===== config.mk =====
export PLATFORM = ihp-sg13g2
export DESIGN_NAME = mp_irq_responder
export DESIGN_NICKNAME = d
export VERILOG_FILES = /design/src/rtl/mp_irq_responder_pkg.sv /design/src/rtl/mp_rise_detect.sv /design/src/rtl/mp_irq_responder.sv
export SDC_FILE = /design/constraint.sdc
export NUM_CORES = 1
export LEC_CHECK = 0
export ABC_AREA = 1
export BUFFER_PORTS_ARGS = -buffer_cell sg13g2_buf_2
export CAP_MARGIN = 30
export CORE_MARGIN = 20
export CORE_UTILIZATION = 41
export DETAILED_ROUTE_END_ITERATION = 6
export PLACE_DENSITY = 0.68
export SLEW_MARGIN = 40
export SYNTH_ARGS = -nofsm -noshare
export SYNTH_HDL_FRONTEND = slang
export SYNTH_SLANG_ARGS = --single-unit

===== constraint.sdc =====
create_clock -name CLK -period 3.04 [get_ports CLK]
set_input_delay 0.456 -clock CLK [delete_from_list [all_inputs] [get_ports CLK]]
set_output_delay 0.456 -clock CLK [all_outputs]
set_load 0.01 [all_outputs]

===== src/rtl/mp_irq_responder_pkg.sv =====
// Shared types and constants for the IRQ/ACK responder.
package mp_irq_responder_pkg;

    typedef enum logic [1:0] {
        ACK_IDLE,
        ACK_HIGH,
        ACK_GAP_ST
    } ack_state_t;

    localparam int STAT_W = 32;

endpackage


===== src/rtl/mp_rise_detect.sv =====
// Registered rising-edge detector: evt is a one-cycle pulse, one cycle after
// din is first sampled high. A held-high input produces a single pulse.
module mp_rise_detect (
    input  logic CLK,
    input  logic RESETN,
    input  logic din,
    output logic evt
);

    logic prev;

    // Remember the last sample and flag a 0->1 transition.
    always_ff @(posedge CLK) begin
        if (!RESETN) begin
            prev <= 1'b0;
            evt  <= 1'b0;
        end else begin
            prev <= din;
            evt  <= din & ~prev;
        end
    end

endmodule


===== src/rtl/mp_irq_responder.sv =====
// Consumer end of the IRQ/ACK retry protocol. Counts IRQ edges as pending
// work, hands it to a service engine, and returns one ACK pulse per serviced
// event. A retry with nothing pending and nothing queued replays one ACK.
// Optional statistics counters: define MP_IRQ_RESPONDER_STAT_EN.
module mp_irq_responder
    import mp_irq_responder_pkg::*;
#(
    parameter  int CMD_FIFO_DEPTH  = 64,
    parameter  int ACK_PULSE_WIDTH = 4,
    parameter  int ACK_GAP         = 2,
    localparam int CW              = $clog2(CMD_FIFO_DEPTH)
) (
    input  logic              CLK,
    input  logic              RESETN,
    input  logic              IRQ_IN,
    input  logic              RETRY_IN,
    output logic              SRV_VALID,
    input  logic              SRV_DONE,
    output logic              ACK_OUT,
    output logic [CW-1:0]     PENDING,
    output logic              OVERFLOW,
    output logic [STAT_W-1:0] STAT_RETRY,
    output logic [STAT_W-1:0] STAT_REPLAY
);

    localparam logic [CW-1:0] CNT_MAX  = CW'(CMD_FIFO_DEPTH - 1);
    localparam int            TMAX     = (ACK_PULSE_WIDTH > ACK_GAP) ? ACK_PULSE_WIDTH : ACK_GAP;
    localparam int            TW       = $clog2(TMAX + 1);
    localparam logic [TW-1:0] PW_LOAD  = TW'(ACK_PULSE_WIDTH - 1);
    localparam logic [TW-1:0] GAP_LOAD = TW'(ACK_GAP - 1);

    logic          irq_evt;
    logic          retry_evt;
    logic          done_acc;
    logic          launch;
    logic          replay;
    logic [CW-1:0] pending;
    logic [CW-1:0] credit;
    logic [CW:0]   credit_sum;
    logic [CW-1:0] credit_nxt;
    logic [TW-1:0] cnt;
    ack_state_t    state;

    mp_rise_detect u_irq_rise (
        .CLK    (CLK),
        .RESETN (RESETN),
        .din    (IRQ_IN),
        .evt    (irq_evt)
    );

    mp_rise_detect u_retry_rise (
        .CLK    (CLK),
        .RESETN (RESETN),
        .din    (RETRY_IN),
        .evt    (retry_evt)
    );

    // Service completions only count while work is being presented.
    assign done_acc = SRV_DONE & SRV_VALID;
    // An ACK starts whenever the FSM is idle and owes at least one.
    assign launch   = (state == ACK_IDLE) && (credit != '0);
    // Retry with nothing pending, owed, or in flight means the peer lost an ACK.
    assign replay   = retry_evt && (pending == '0) && (credit == '0) && (state == ACK_IDLE);

    // Net credit change; launch implies credit>=1 so the sum never underflows.
    always_comb begin
        credit_sum = {1'b0, credit} + (CW+1)'(done_acc) + (CW+1)'(replay) - (CW+1)'(launch);
        credit_nxt = (credit_sum > {1'b0, CNT_MAX}) ? CNT_MAX : credit_sum[CW-1:0];
    end

    // Pending work counter with sticky overflow; outputs registered from it.
    always_ff @(posedge CLK) begin
        if (!RESETN) begin
            pending   <= '0;
            OVERFLOW  <= 1'b0;
            SRV_VALID <= 1'b0;
            PENDING   <= '0;
        end else begin
            if (irq_evt && !done_acc) begin
                if (pending == CNT_MAX) OVERFLOW <= 1'b1;
                else                    pending  <= pending + CW'(1);
            end else if (done_acc && !irq_evt && pending != '0) begin
                pending <= pending - CW'(1);
            end
            SRV_VALID <= (pending != '0);
            PENDING   <= pending;
        end
    end

    // ACK credit: owed ACKs not yet launched.
    always_ff @(posedge CLK) begin
        if (!RESETN) credit <= '0;
        else         credit <= credit_nxt;
    end

    // ACK pulse generator; ACK_OUT is registered from the state, so it trails
    // the state by one cycle and is forced low by reset mid-pulse.
    always_ff @(posedge CLK) begin
        if (!RESETN) begin
            state   <= ACK_IDLE;
            cnt     <= '0;
            ACK_OUT <= 1'b0;
        end else begin
            ACK_OUT <= (state == ACK_HIGH);
            case (state)
                ACK_IDLE: begin
                    if (credit != '0) begin
                        state <= ACK_HIGH;
                        cnt   <= PW_LOAD;
                    end
                end
                ACK_HIGH: begin
                    if (cnt == '0) begin
                        state <= ACK_GAP_ST;
                        cnt   <= GAP_LOAD;
                    end else begin
                        cnt <= cnt - TW'(1);
                    end
                end
                ACK_GAP_ST: begin
                    if (cnt == '0) state <= ACK_IDLE;
                    else           cnt   <= cnt - TW'(1);
                end
                default: state <= ACK_IDLE;
            endcase
        end
    end

`ifdef MP_IRQ_RESPONDER_STAT_EN
    // Free-running, wrapping statistics of retries seen and ACKs replayed.
    always_ff @(posedge CLK) begin
        if (!RESETN) begin
            STAT_RETRY  <= '0;
            STAT_REPLAY <= '0;
        end else begin
            if (retry_evt) STAT_RETRY  <= STAT_RETRY + STAT_W'(1);
            if (replay)    STAT_REPLAY <= STAT_REPLAY + STAT_W'(1);
        end
    end
`else
    assign STAT_RETRY  = '0;
    assign STAT_REPLAY = '0;
`endif

endmodule


==> impl_metrics.json, run 1 <==
{
  "status": "completed",
  "fin_crit_sh": 0.462,
  "r2r_slack_ns": 1.65,
  "dr.pass1.iters": 4,
  "worstMarginPinSlew_ns": 0.198,
  "finalHoldViolCount": 0,
  "avgSynthCellArea_sq_um": 13.1,
  "slew_headroom": 0.921,
  "crit_fanout": 8,
  "metal3_usage": 0.0884,
  "synth-seq-cells": 30,
  "ys_top_cells_by_area": "dfrbpq_1 (44%), buf_1 (14%), nand2_1 (5.8%)",
  "crit_family": "simple AND/OR/NAND/NOR gates",
  "setup_viol_count_final": 0,
  "cp_slowest_cell": "xnor2_1",
  "reg2reg_depth": 11,
  "final_common_cell": "tielo",
  "antenna_found_initial": 0,
  "critPathBufInv": 1,
  "leakage_nw": 265,
  "end_kind": "flip-flop",
  "drive_gt1_frac": 0.145,
  "cpMostUsedCell": "nand2_1",
  "clk_pin_slew_ns": 0.03,
  "syn_area_sq_um": 3370,
  "grt_pass1_vias": 1494,
  "startpoint_type": "primary input",
  "io_buffers": 13,
  "cts_buffers": 9,
  "root_buffer": "buf_4",
  "grt_max_degree": 9,
  "synthXorXnorAreaFrac": 0.0473,
  "layout_common_cells": "tielo (64), dfrbpq_1 (30), tiehi (30), inv_1 (30), nand2_1 (27)",
  "diodes": 0,
  "coreArea_sq_um": 7850,
  "cts_hold_buf": 0,
  "whs_path_depth": 1,
  "synth_warnings": 1,
  "cp.required_ns": 3.14,
  "antenna_left": 0,
  "syn_to_final_growth_pct": 13.5,
  "hold_path.startpoint": "u_irq_rise.prev$_SDFF_PN0_",
  "finalSetupTns_ns": 0,
  "drt-total-wl_um": 5680,
  "cts_sinks": 30,
  "worstSkewPairLatency_ns": 0.22,
  "track_usage": 0.0481,
  "worstSetupPathType": "primary input to flip-flop",
  "dp_hpwl_um": 4800,
  "num_rows": 23,
  "io_pins": 78,
  "post_drt_via_cell_ratio": 4.49,
  "synthDistinctLibCells": 29,
  "drv_fanout": 0,
  "multiInputGateArea_sq_um": 1200,
  "die_h_um": 131,
  "cts_tree": "done",
  "r2r-end": "credit[4]$_SDFF_PN0_",
  "place.gp.congestion": 0.594,
  "cp.arrival_ns": 1.50,
  "synth_top_area_cell": "dfrbpq_1",
  "nWellTaps": 0,
  "wl_per_cell_um": 18.3,
  "drcViolationCount": 0,
  "die_area_sq_um": 17100,
  "rsz0062_at_grt": "no",
  "fillers": 472,
  "peakVddDrop_mv": 4.84,
  "p_per_area_nw_per_um2": 368,
  "use_metal2": 0.106,
  "maxCapViolCount": 0,
  "drtIter0Drc": 43,
  "synthMuxAreaShare": 0,
  "yosys.area.top_type_share": 0.435,
  "synth_compound_area_frac": 0.109,
  "synth_comb_area_leader": "buffers and inverters",
  "final_area_sq_um": 3830,
  "grt_pass1_wl_um": 8780,
  "start_util": 0.430,
  "synth_flop_cell": "dfrbpq_1",
  "fin_skew_ns": 0.00299,
  "hold_class": "flip-flop to flip-flop",
  "regArea_sq_um": 1470,
  "nets": 315,
  "synth_simple_gate_area_frac": 0.199,
  "detailroute.via_count": 1392,
  "grt_busiest_layer": "Metal2",
  "holdPathEnd": "u_irq_rise.evt$_SDFF_PN0_",
  "ctsResizeCount": 0,
  "cts_setup_buffers": 0,
  "metal4_usage": 0,
  "clock_path_buffers": 2,
  "crit_path_cell_trace": "buf_2 > nand2_1 > nand2_2 > xnor2_1 > nor2_1 > a21oi_2 > nand2_1 > nand3_1 > nand2_1 > nand2_1 > nand2_1 > o21ai_1 > a21oi_1",
  "max_freq_ghz": 0.712,
  "synth-seq-area-share": 0.435,
  "htreeDepth": 3,
  "min_period_ns": 1.40,
  "die_width_um": 131,
  "slowest_delay_ns": 0.15,
  "placed_cell_area_sq_um": 3690,
  "drv_slew": 0,
  "overflow": 0,
  "r2r-start": "pending[3]$_SDFFE_PN0P_",
  "syn_inst": 257
}
-- state kept, by name, summed over array words and instances (netlist names) --
name / flops
PENDING: 6
credit: 6
pending: 6
cnt: 3
state: 2
ACK_OUT: 1
OVERFLOW: 1
SRV_VALID: 1
u_irq_rise.evt: 1
u_irq_rise.prev: 1
u_retry_rise.evt: 1
u_retry_rise.prev: 1
-- cells in the mapped netlist, types with 2 or more instances --
cell      instances
o21ai_1          14
a22oi_1           3
nand2_2           7
nor2b_2           2
nand2b_1          2
buf_1            64
nor2_1           17
a21oi_1          15
inv_4             3
inv_1            28
buf_4             2
nor3_1            4
xnor2_1           9
nand4_1           2
nand2_1          27
xor2_1            2
dfrbpq_1         30
inv_2             2
nor2_2            5
nor2b_1           2
nand3_1           7
a21oi_2           3
-- routing by layer --
layer,vias up,wire length [um],share of wire
Metal5,-,0,0
Metal4,0,125,0.022
Metal3,31,2910,0.51
Metal2,583,2650,0.47
Metal1,778,-,-
-- cell families (layout without fill, tap and decap cells) --
group,after synthesis,in the layout
AOI/OAI and AO/OA,37,37
xor gates and xnor gates,11,11
buffers and inverters,99,60
DFF,30,30
other,2,94
and+or+nand+nor,78,78
-- how the worst max path moves through the flow --
stage	startpoint	endpoint	slack, ns	cells after the start
finish	SRV_DONE	pending[5]$_SDFFE_PN0P_	1.64	13
detailed placement	SRV_DONE	pending[5]$_SDFFE_PN0P_	1.43	13
CTS	credit[2]$_SDFF_PN0_	credit[4]$_SDFF_PN0_	1.64	11
floorplan	SRV_DONE	pending[5]$_SDFFE_PN0P_	1.65	12
global placement	SRV_DONE	pending[5]$_SDFFE_PN0P_	1.44	13
global route	SRV_DONE	pending[5]$_SDFFE_PN0P_	1.53	13
-- through the flow --
| stage | instances | power, W | setup WS, ns | hold WS [ns] | util |
|---|---|---|---|---|---|
| floorplan | 349 | 0.00113 | 1.65 | 0.218 | - |
| global placement | 299 | 0.00120 | 1.44 | 0.224 | 0.470 |
| detailed placement | 299 | 0.00121 | 1.43 | 0.222 | 0.470 |
| CTS | 310 | 0.00142 | 1.64 | 0.231 | 0.488 |
| global route | 310 | 0.00150 | 1.53 | 0.239 | 0.488 |
| finish | 310 | 0.00141 | 1.64 | 0.230 | 0.488 |
-- area by class of cell --
| cell class | instances | share of cell area |
|---|---|---|
| sequential | 30 | 0.384 |
| multi-input combinational | 126 | 0.313 |
| tie | 94 | 0.178 |
| inverter | 33 | 0.0521 |
| timing repair buffer | 16 | 0.0365 |
| clock buffer | 9 | 0.0341 |
| clock inverter | 2 | 0.00284 |
-- power by group --
group	internal (W)	switching, W
Combinational	0.000190	0.000300
Sequential	0.000671	0.0000493
Clock	0.000110	0.0000877
-- worst reg2reg max path, stage by stage, from the launching register on --
cell,delay [ns]
dfrbpq_1,0.22
nor2_2,0.09
nand2_2,0.06
nor2_2,0.08
nand2_2,0.07
nand3_1,0.07
a21oi_2,0.09
o21ai_1,0.19
nand3_1,0.22
nand2_1,0.09
nor2b_2,0.04
nor2b_2,0.04
(Power assumes the default switching activity.)
==> run 2, diff against run 1 <==
- ABC_AREA: 1 -> 0
- PLACE_DENSITY: 0.68 -> 0.67
- clock period: 3.04 -> 1.4 ns (I/O delays scaled with it)
==> impl_metrics.json, run 2 <==
{
  "layout.cells.non_filler": 324,
  "grt_pass1_vias": 1687,
  "nets": 329,
  "reg2reg_depth": 6,
  "place.gp.congestion": 0.570,
  "synthTopCellsByCount": "buf_1 (67), dfrbpq_1 (30), o21ai_1 (21)",
  "die_width_um": 133,
  "hold_class": "primary input to flip-flop",
  "crit_fanout": 7,
  "io_pins": 78,
  "syn_to_final_growth_pct": 13.6,
  "startpoint_type": "flip-flop",
  "synthDistinctLibCells": 33,
  "whs_path_depth": 2,
  "synth_flop_cell": "dfrbpq_1",
  "coreArea_sq_um": 8100,
  "regArea_sq_um": 1470,
  "r2r_slack_ns": 0.09,
  "p_per_area_nw_per_um2": 687,
  "antenna_found_initial": 0,
  "antenna_left": 0,
  "drv_slew": 0,
  "wl_per_cell_um": 20.7,
  "cp.required_ns": 1.48,
  "num_rows": 23,
  "setup_viol_count_final": 0,
  "overflow": 0,
  "status": "completed",
  "synth-seq-area-share": 0.411,
  "syn_area_sq_um": 3570,
  "avgSynthCellArea_sq_um": 13.5,
  "clk_pin_slew_ns": 0.04,
  "cts_buffers": 9,
  "clock_path_buffers": 2,
  "fin_crit_sh": 0.937,
  "drive_gt1_frac": 0.0864,
  "finalSetupTns_ns": 0,
  "worstSetupPathType": "flip-flop to flip-flop",
  "drv_fanout": 0,
  "synth_most_common_cell": "buf_1",
  "leakage_nw": 260,
  "cts_tree": "done",
  "root_buffer": "buf_4",
  "io_buffers": 13,
  "slew_headroom": 0.901,
  "dp_hpwl_um": 5450,
  "holdPathEnd": "u_retry_rise.prev$_SDFF_PN0_",
  "syn_inst": 265,
  "final_common_cell": "tielo",
  "cts_sinks": 30,
  "worstMarginPinSlew_ns": 0.249,
  "synth_top_area_cell": "dfrbpq_1",
  "synth-seq-cells": 30,
  "drt-total-wl_um": 6720,
  "reg_top3": "PENDING (6), credit (6), pending (6)",
  "min_period_ns": 1.31,
  "peakVddDrop_mv": 4.19,
  "layout_common_cells": "tielo (64), tiehi (30), dfrbpq_1 (29), o21ai_1 (21), buf_1 (18)",
  "track_usage": 0.0543,
  "die_area_sq_um": 17800,
  "worstSkewPairLatency_ns": 0.22,
  "grt_pass1_wl_um": 10300,
  "start_util": 0.441,
  "die_h_um": 133,
  "dr.pass1.iters": 4,
  "cp.arrival_ns": 1.39,
  "hold_path.startpoint": "RETRY_IN",
  "multiInputGateArea_sq_um": 1440,
  "finalHoldViolCount": 0,
  "cts_hold_buf": 0,
  "dp_cells": 311,
  "nWellTaps": 0,
  "fin_skew_ns": 0.00598,
  "htreeDepth": 3,
  "r2r-start": "pending[1]$_SDFFE_PN0P_",
  "yosys.area.top_type_share": 0.411,
  "detailroute.via_count": 1623,
  "post_drt_via_cell_ratio": 5.01,
  "grt_max_degree": 9,
  "diodes": 0,
  "r2r-end": "pending[2]$_SDFFE_PN0P_",
  "ys_top_cells_by_area": "dfrbpq_1 (41%), buf_1 (14%), o21ai_1 (5.3%)",
  "end_kind": "flip-flop",
  "drtIter0Drc": 106,
  "fillers": 500,
  "drcViolationCount": 0,
  "max_freq_ghz": 0.762,
  "synth_warnings": 1,
  "maxCapViolCount": 0
}
[run 2: layout make-up]
cell class | count | share of cell area
Clock buffer | 9 | 0.0322
Clock inverter | 2 | 0.00268
Inverter | 13 | 0.0174
Multi-Input combinational cell | 145 | 0.356
Sequential cell | 30 | 0.363
Tie cell | 94 | 0.168
Timing Repair Buffer | 31 | 0.0612
[run 2: logic make-up after synthesis]
group	count (synthesis)	share of synthesized area
AND/OR/NAND/NOR	95	0.254
buffers and inverters	88	0.180
AO/OA/AOI/OAI	43	0.120
flip-flops	30	0.411
XOR/XNOR	5	0.0203
multiplexers	2	0.0102
other	2	0.00406
[run 2: worst max path at each step]
stage	end	slack, ns	depth (start not counted)	from
after CTS	pending[3]$_SDFFE_PN0P_	0.006	6	pending[0]$_SDFFE_PN0P_
final	pending[2]$_SDFFE_PN0P_	0.09	6	pending[1]$_SDFFE_PN0P_
after global placement	pending[3]$_SDFFE_PN0P_	0.12	6	pending[0]$_SDFFE_PN0P_
after detailed placement	pending[3]$_SDFFE_PN0P_	0.02	6	pending[0]$_SDFFE_PN0P_
after floorplan	pending[2]$_SDFFE_PN0P_	0.31	6	pending[0]$_SDFFE_PN0P_
after global routing	pending[3]$_SDFFE_PN0P_	-0.01	6	pending[1]$_SDFFE_PN0P_
[run 2: timing repair]
action	in CTS	in global routing
setup buffers	0	2
endpoints found under the setup margin	0	4
gates resized for setup	0	1
[run 2: critical path, stage by stage (launching register included)]
cell	delay, ns
dfrbpq_1	0.24
and3_1	0.17
nand4_1	0.18
a22oi_1	0.20
buf_1	0.15
o21ai_1	0.08
a221oi_1	0.14
[run 2: routing by layer]
metal	GRT usage	wire length, um	up-vias
Metal1	-	-	878
Metal2	0.123	3210	721
Metal3	0.0965	3380	24
Metal4	0.000535	129	0
Metal5	0	0	-
[run 2: power by group]
part	internal [W]	total, W	switching (W)
Sequential	0.00136	0.00146	0.000103
Clock	0.000239	0.000443	0.000205
Combinational	0.000359	0.000880	0.000521
[run 2: stage by stage]
step	utilization	hold WS, ns	setup WS [ns]	total power (W)	area, sq um
floorplan	-	0.214	0.310	0.00218	4240
detailed placement	0.482	0.223	0.0221	0.00233	3900
global route	0.501	0.125	-0.00981	0.00296	4060
CTS	0.499	0.134	0.00645	0.00278	4040
finish	0.501	0.142	0.0882	0.00279	4060
global placement	0.482	0.216	0.122	0.00232	3900
==> run 3, diff against run 2 <==
- RECOVER_POWER: default -> 50
==> impl_metrics.json, run 3 (synthesis gave the netlist of run 2 again) <==
{
  "diodes": 0,
  "die_h_um": 133,
  "drv_slew": 0,
  "drt-total-wl_um": 6710,
  "cp.required_ns": 1.49,
  "place_ws_ns": 0.0221,
  "wl_per_cell_um": 20.7,
  "hold_class": "primary input to flip-flop",
  "place.gp.congestion": 0.570,
  "die_area_sq_um": 17800,
  "max_freq_ghz": 0.771,
  "io_buffers": 13,
  "clock_path_buffers": 2,
  "track_usage": 0.0543,
  "dp_hpwl_um": 5450,
  "syn_to_final_growth_pct": 13.2,
  "fin_skew_ns": 0.00569,
  "dr.pass1.iters": 4,
  "cp.arrival_ns": 1.38,
  "grt_pass1_vias": 1687,
  "drv_fanout": 0,
  "start_util": 0.441,
  "root_buffer": "buf_4",
  "layout_common_cells": "tielo (64), tiehi (30), dfrbpq_1 (29), buf_1 (27), o21ai_1 (21)",
  "cts_buffers": 9,
  "setup_viol_count_final": 0,
  "worstSetupPathType": "flip-flop to flip-flop",
  "antenna_left": 0,
  "antenna_found_initial": 0,
  "cts_tree": "done",
  "htreeDepth": 3,
  "drcViolationCount": 0,
  "worstSkewPairLatency_ns": 0.23,
  "fillers": 504,
  "startpoint_type": "flip-flop",
  "finalHoldViolCount": 0,
  "detailroute.via_count": 1634,
  "cts_sinks": 30,
  "clk_pin_slew_ns": 0.04,
  "io_pins": 78,
  "slew_headroom": 0.901,
  "die_width_um": 133,
  "worstMarginPinSlew_ns": 0.249,
  "reg_top3": "PENDING (6), credit (6), pending (6)",
  "crit_fanout": 7,
  "nWellTaps": 0,
  "leakage_nw": 260,
  "nets": 329,
  "p_per_area_nw_per_um2": 688,
  "fin_ws_ns": 0.102,
  "fin_crit_sh": 0.927,
  "final_common_cell": "tielo",
  "num_rows": 23,
  "maxCapViolCount": 0,
  "end_kind": "flip-flop",
  "drive_gt1_frac": 0.0586,
  "peakVddDrop_mv": 4.68,
  "min_period_ns": 1.30,
  "grt_max_degree": 9,
  "finalSetupTns_ns": 0,
  "cts_hold_buf": 0,
  "overflow": 0,
  "status": "completed",
  "post_drt_via_cell_ratio": 5.04,
  "grt_pass1_wl_um": 10300,
  "coreArea_sq_um": 8100,
  "drtIter0Drc": 91
}
## run 3: area by class of cell
class	instances	area, sq um	area share
Clock buffer	9	131	0.0323
Clock inverter	2	10.9	0.00269
Inverter	13	70.8	0.0175
Multi-Input combinational cell	145	1440	0.357
Sequential cell	30	1470	0.364
Tie cell	94	682	0.169
Timing Repair Buffer	31	232	0.0575
## run 3: path summary, 6_finish.rpt
| check | from | end | slack [ns] | cells after the start |
|---|---|---|---|---|
| min | RETRY_IN | u_retry_rise.prev$_SDFF_PN0_ | 0.14 | 2 |
| max | pending[1]$_SDFFE_PN0P_ | pending[2]$_SDFFE_PN0P_ | 0.10 | 6 |
| min reg2reg | u_irq_rise.prev$_SDFF_PN0_ | u_irq_rise.evt$_SDFF_PN0_ | 0.23 | 1 |
| max reg2reg | pending[1]$_SDFFE_PN0P_ | pending[2]$_SDFFE_PN0P_ | 0.10 | 6 |
## run 3: report_power, final
group | total [W] | switching [W] | internal (W)
registers | 0.00146 | 0.000102 | 0.00136
clock network | 0.000444 | 0.000205 | 0.000239
logic | 0.000874 | 0.000520 | 0.000354
## run 3: worst max-delay path, stage by stage (launching register included)
cell and delay (ns):
dfrbpq_1 0.24, and3_1 0.17, nand4_1 0.17, a22oi_1 0.20
buf_1 0.15, o21ai_1 0.08, a221oi_1 0.14
## run 3: metal layers
layer,track usage,vias to the layer above,routed length (um)
Metal5,0,-,0
Metal4,0.000535,0,158
Metal3,0.0965,31,3390
Metal2,0.123,724,3170
Metal1,-,879,-
## run 3: through the flow
step                      area [sq um]   util  power (W)  hold slack, ns  std cells
after detailed placement          3900  0.482    0.00233           0.223        311
after CTS                         4040  0.499    0.00278           0.134        322
after global placement            3900  0.482    0.00232           0.216        311
after floorplan                   4240      -    0.00218           0.214        357
after global routing              4040  0.499    0.00296           0.125        324
final                             4040  0.499    0.00278           0.140        324
## run 3: what timing repair did
item / 4_1_cts / 5_1_grt
setup buffers: 0 / 2
hold endpoints to repair: 0 / 0
gates resized for setup: 0 / 1
setup endpoints to repair: 0 / 4
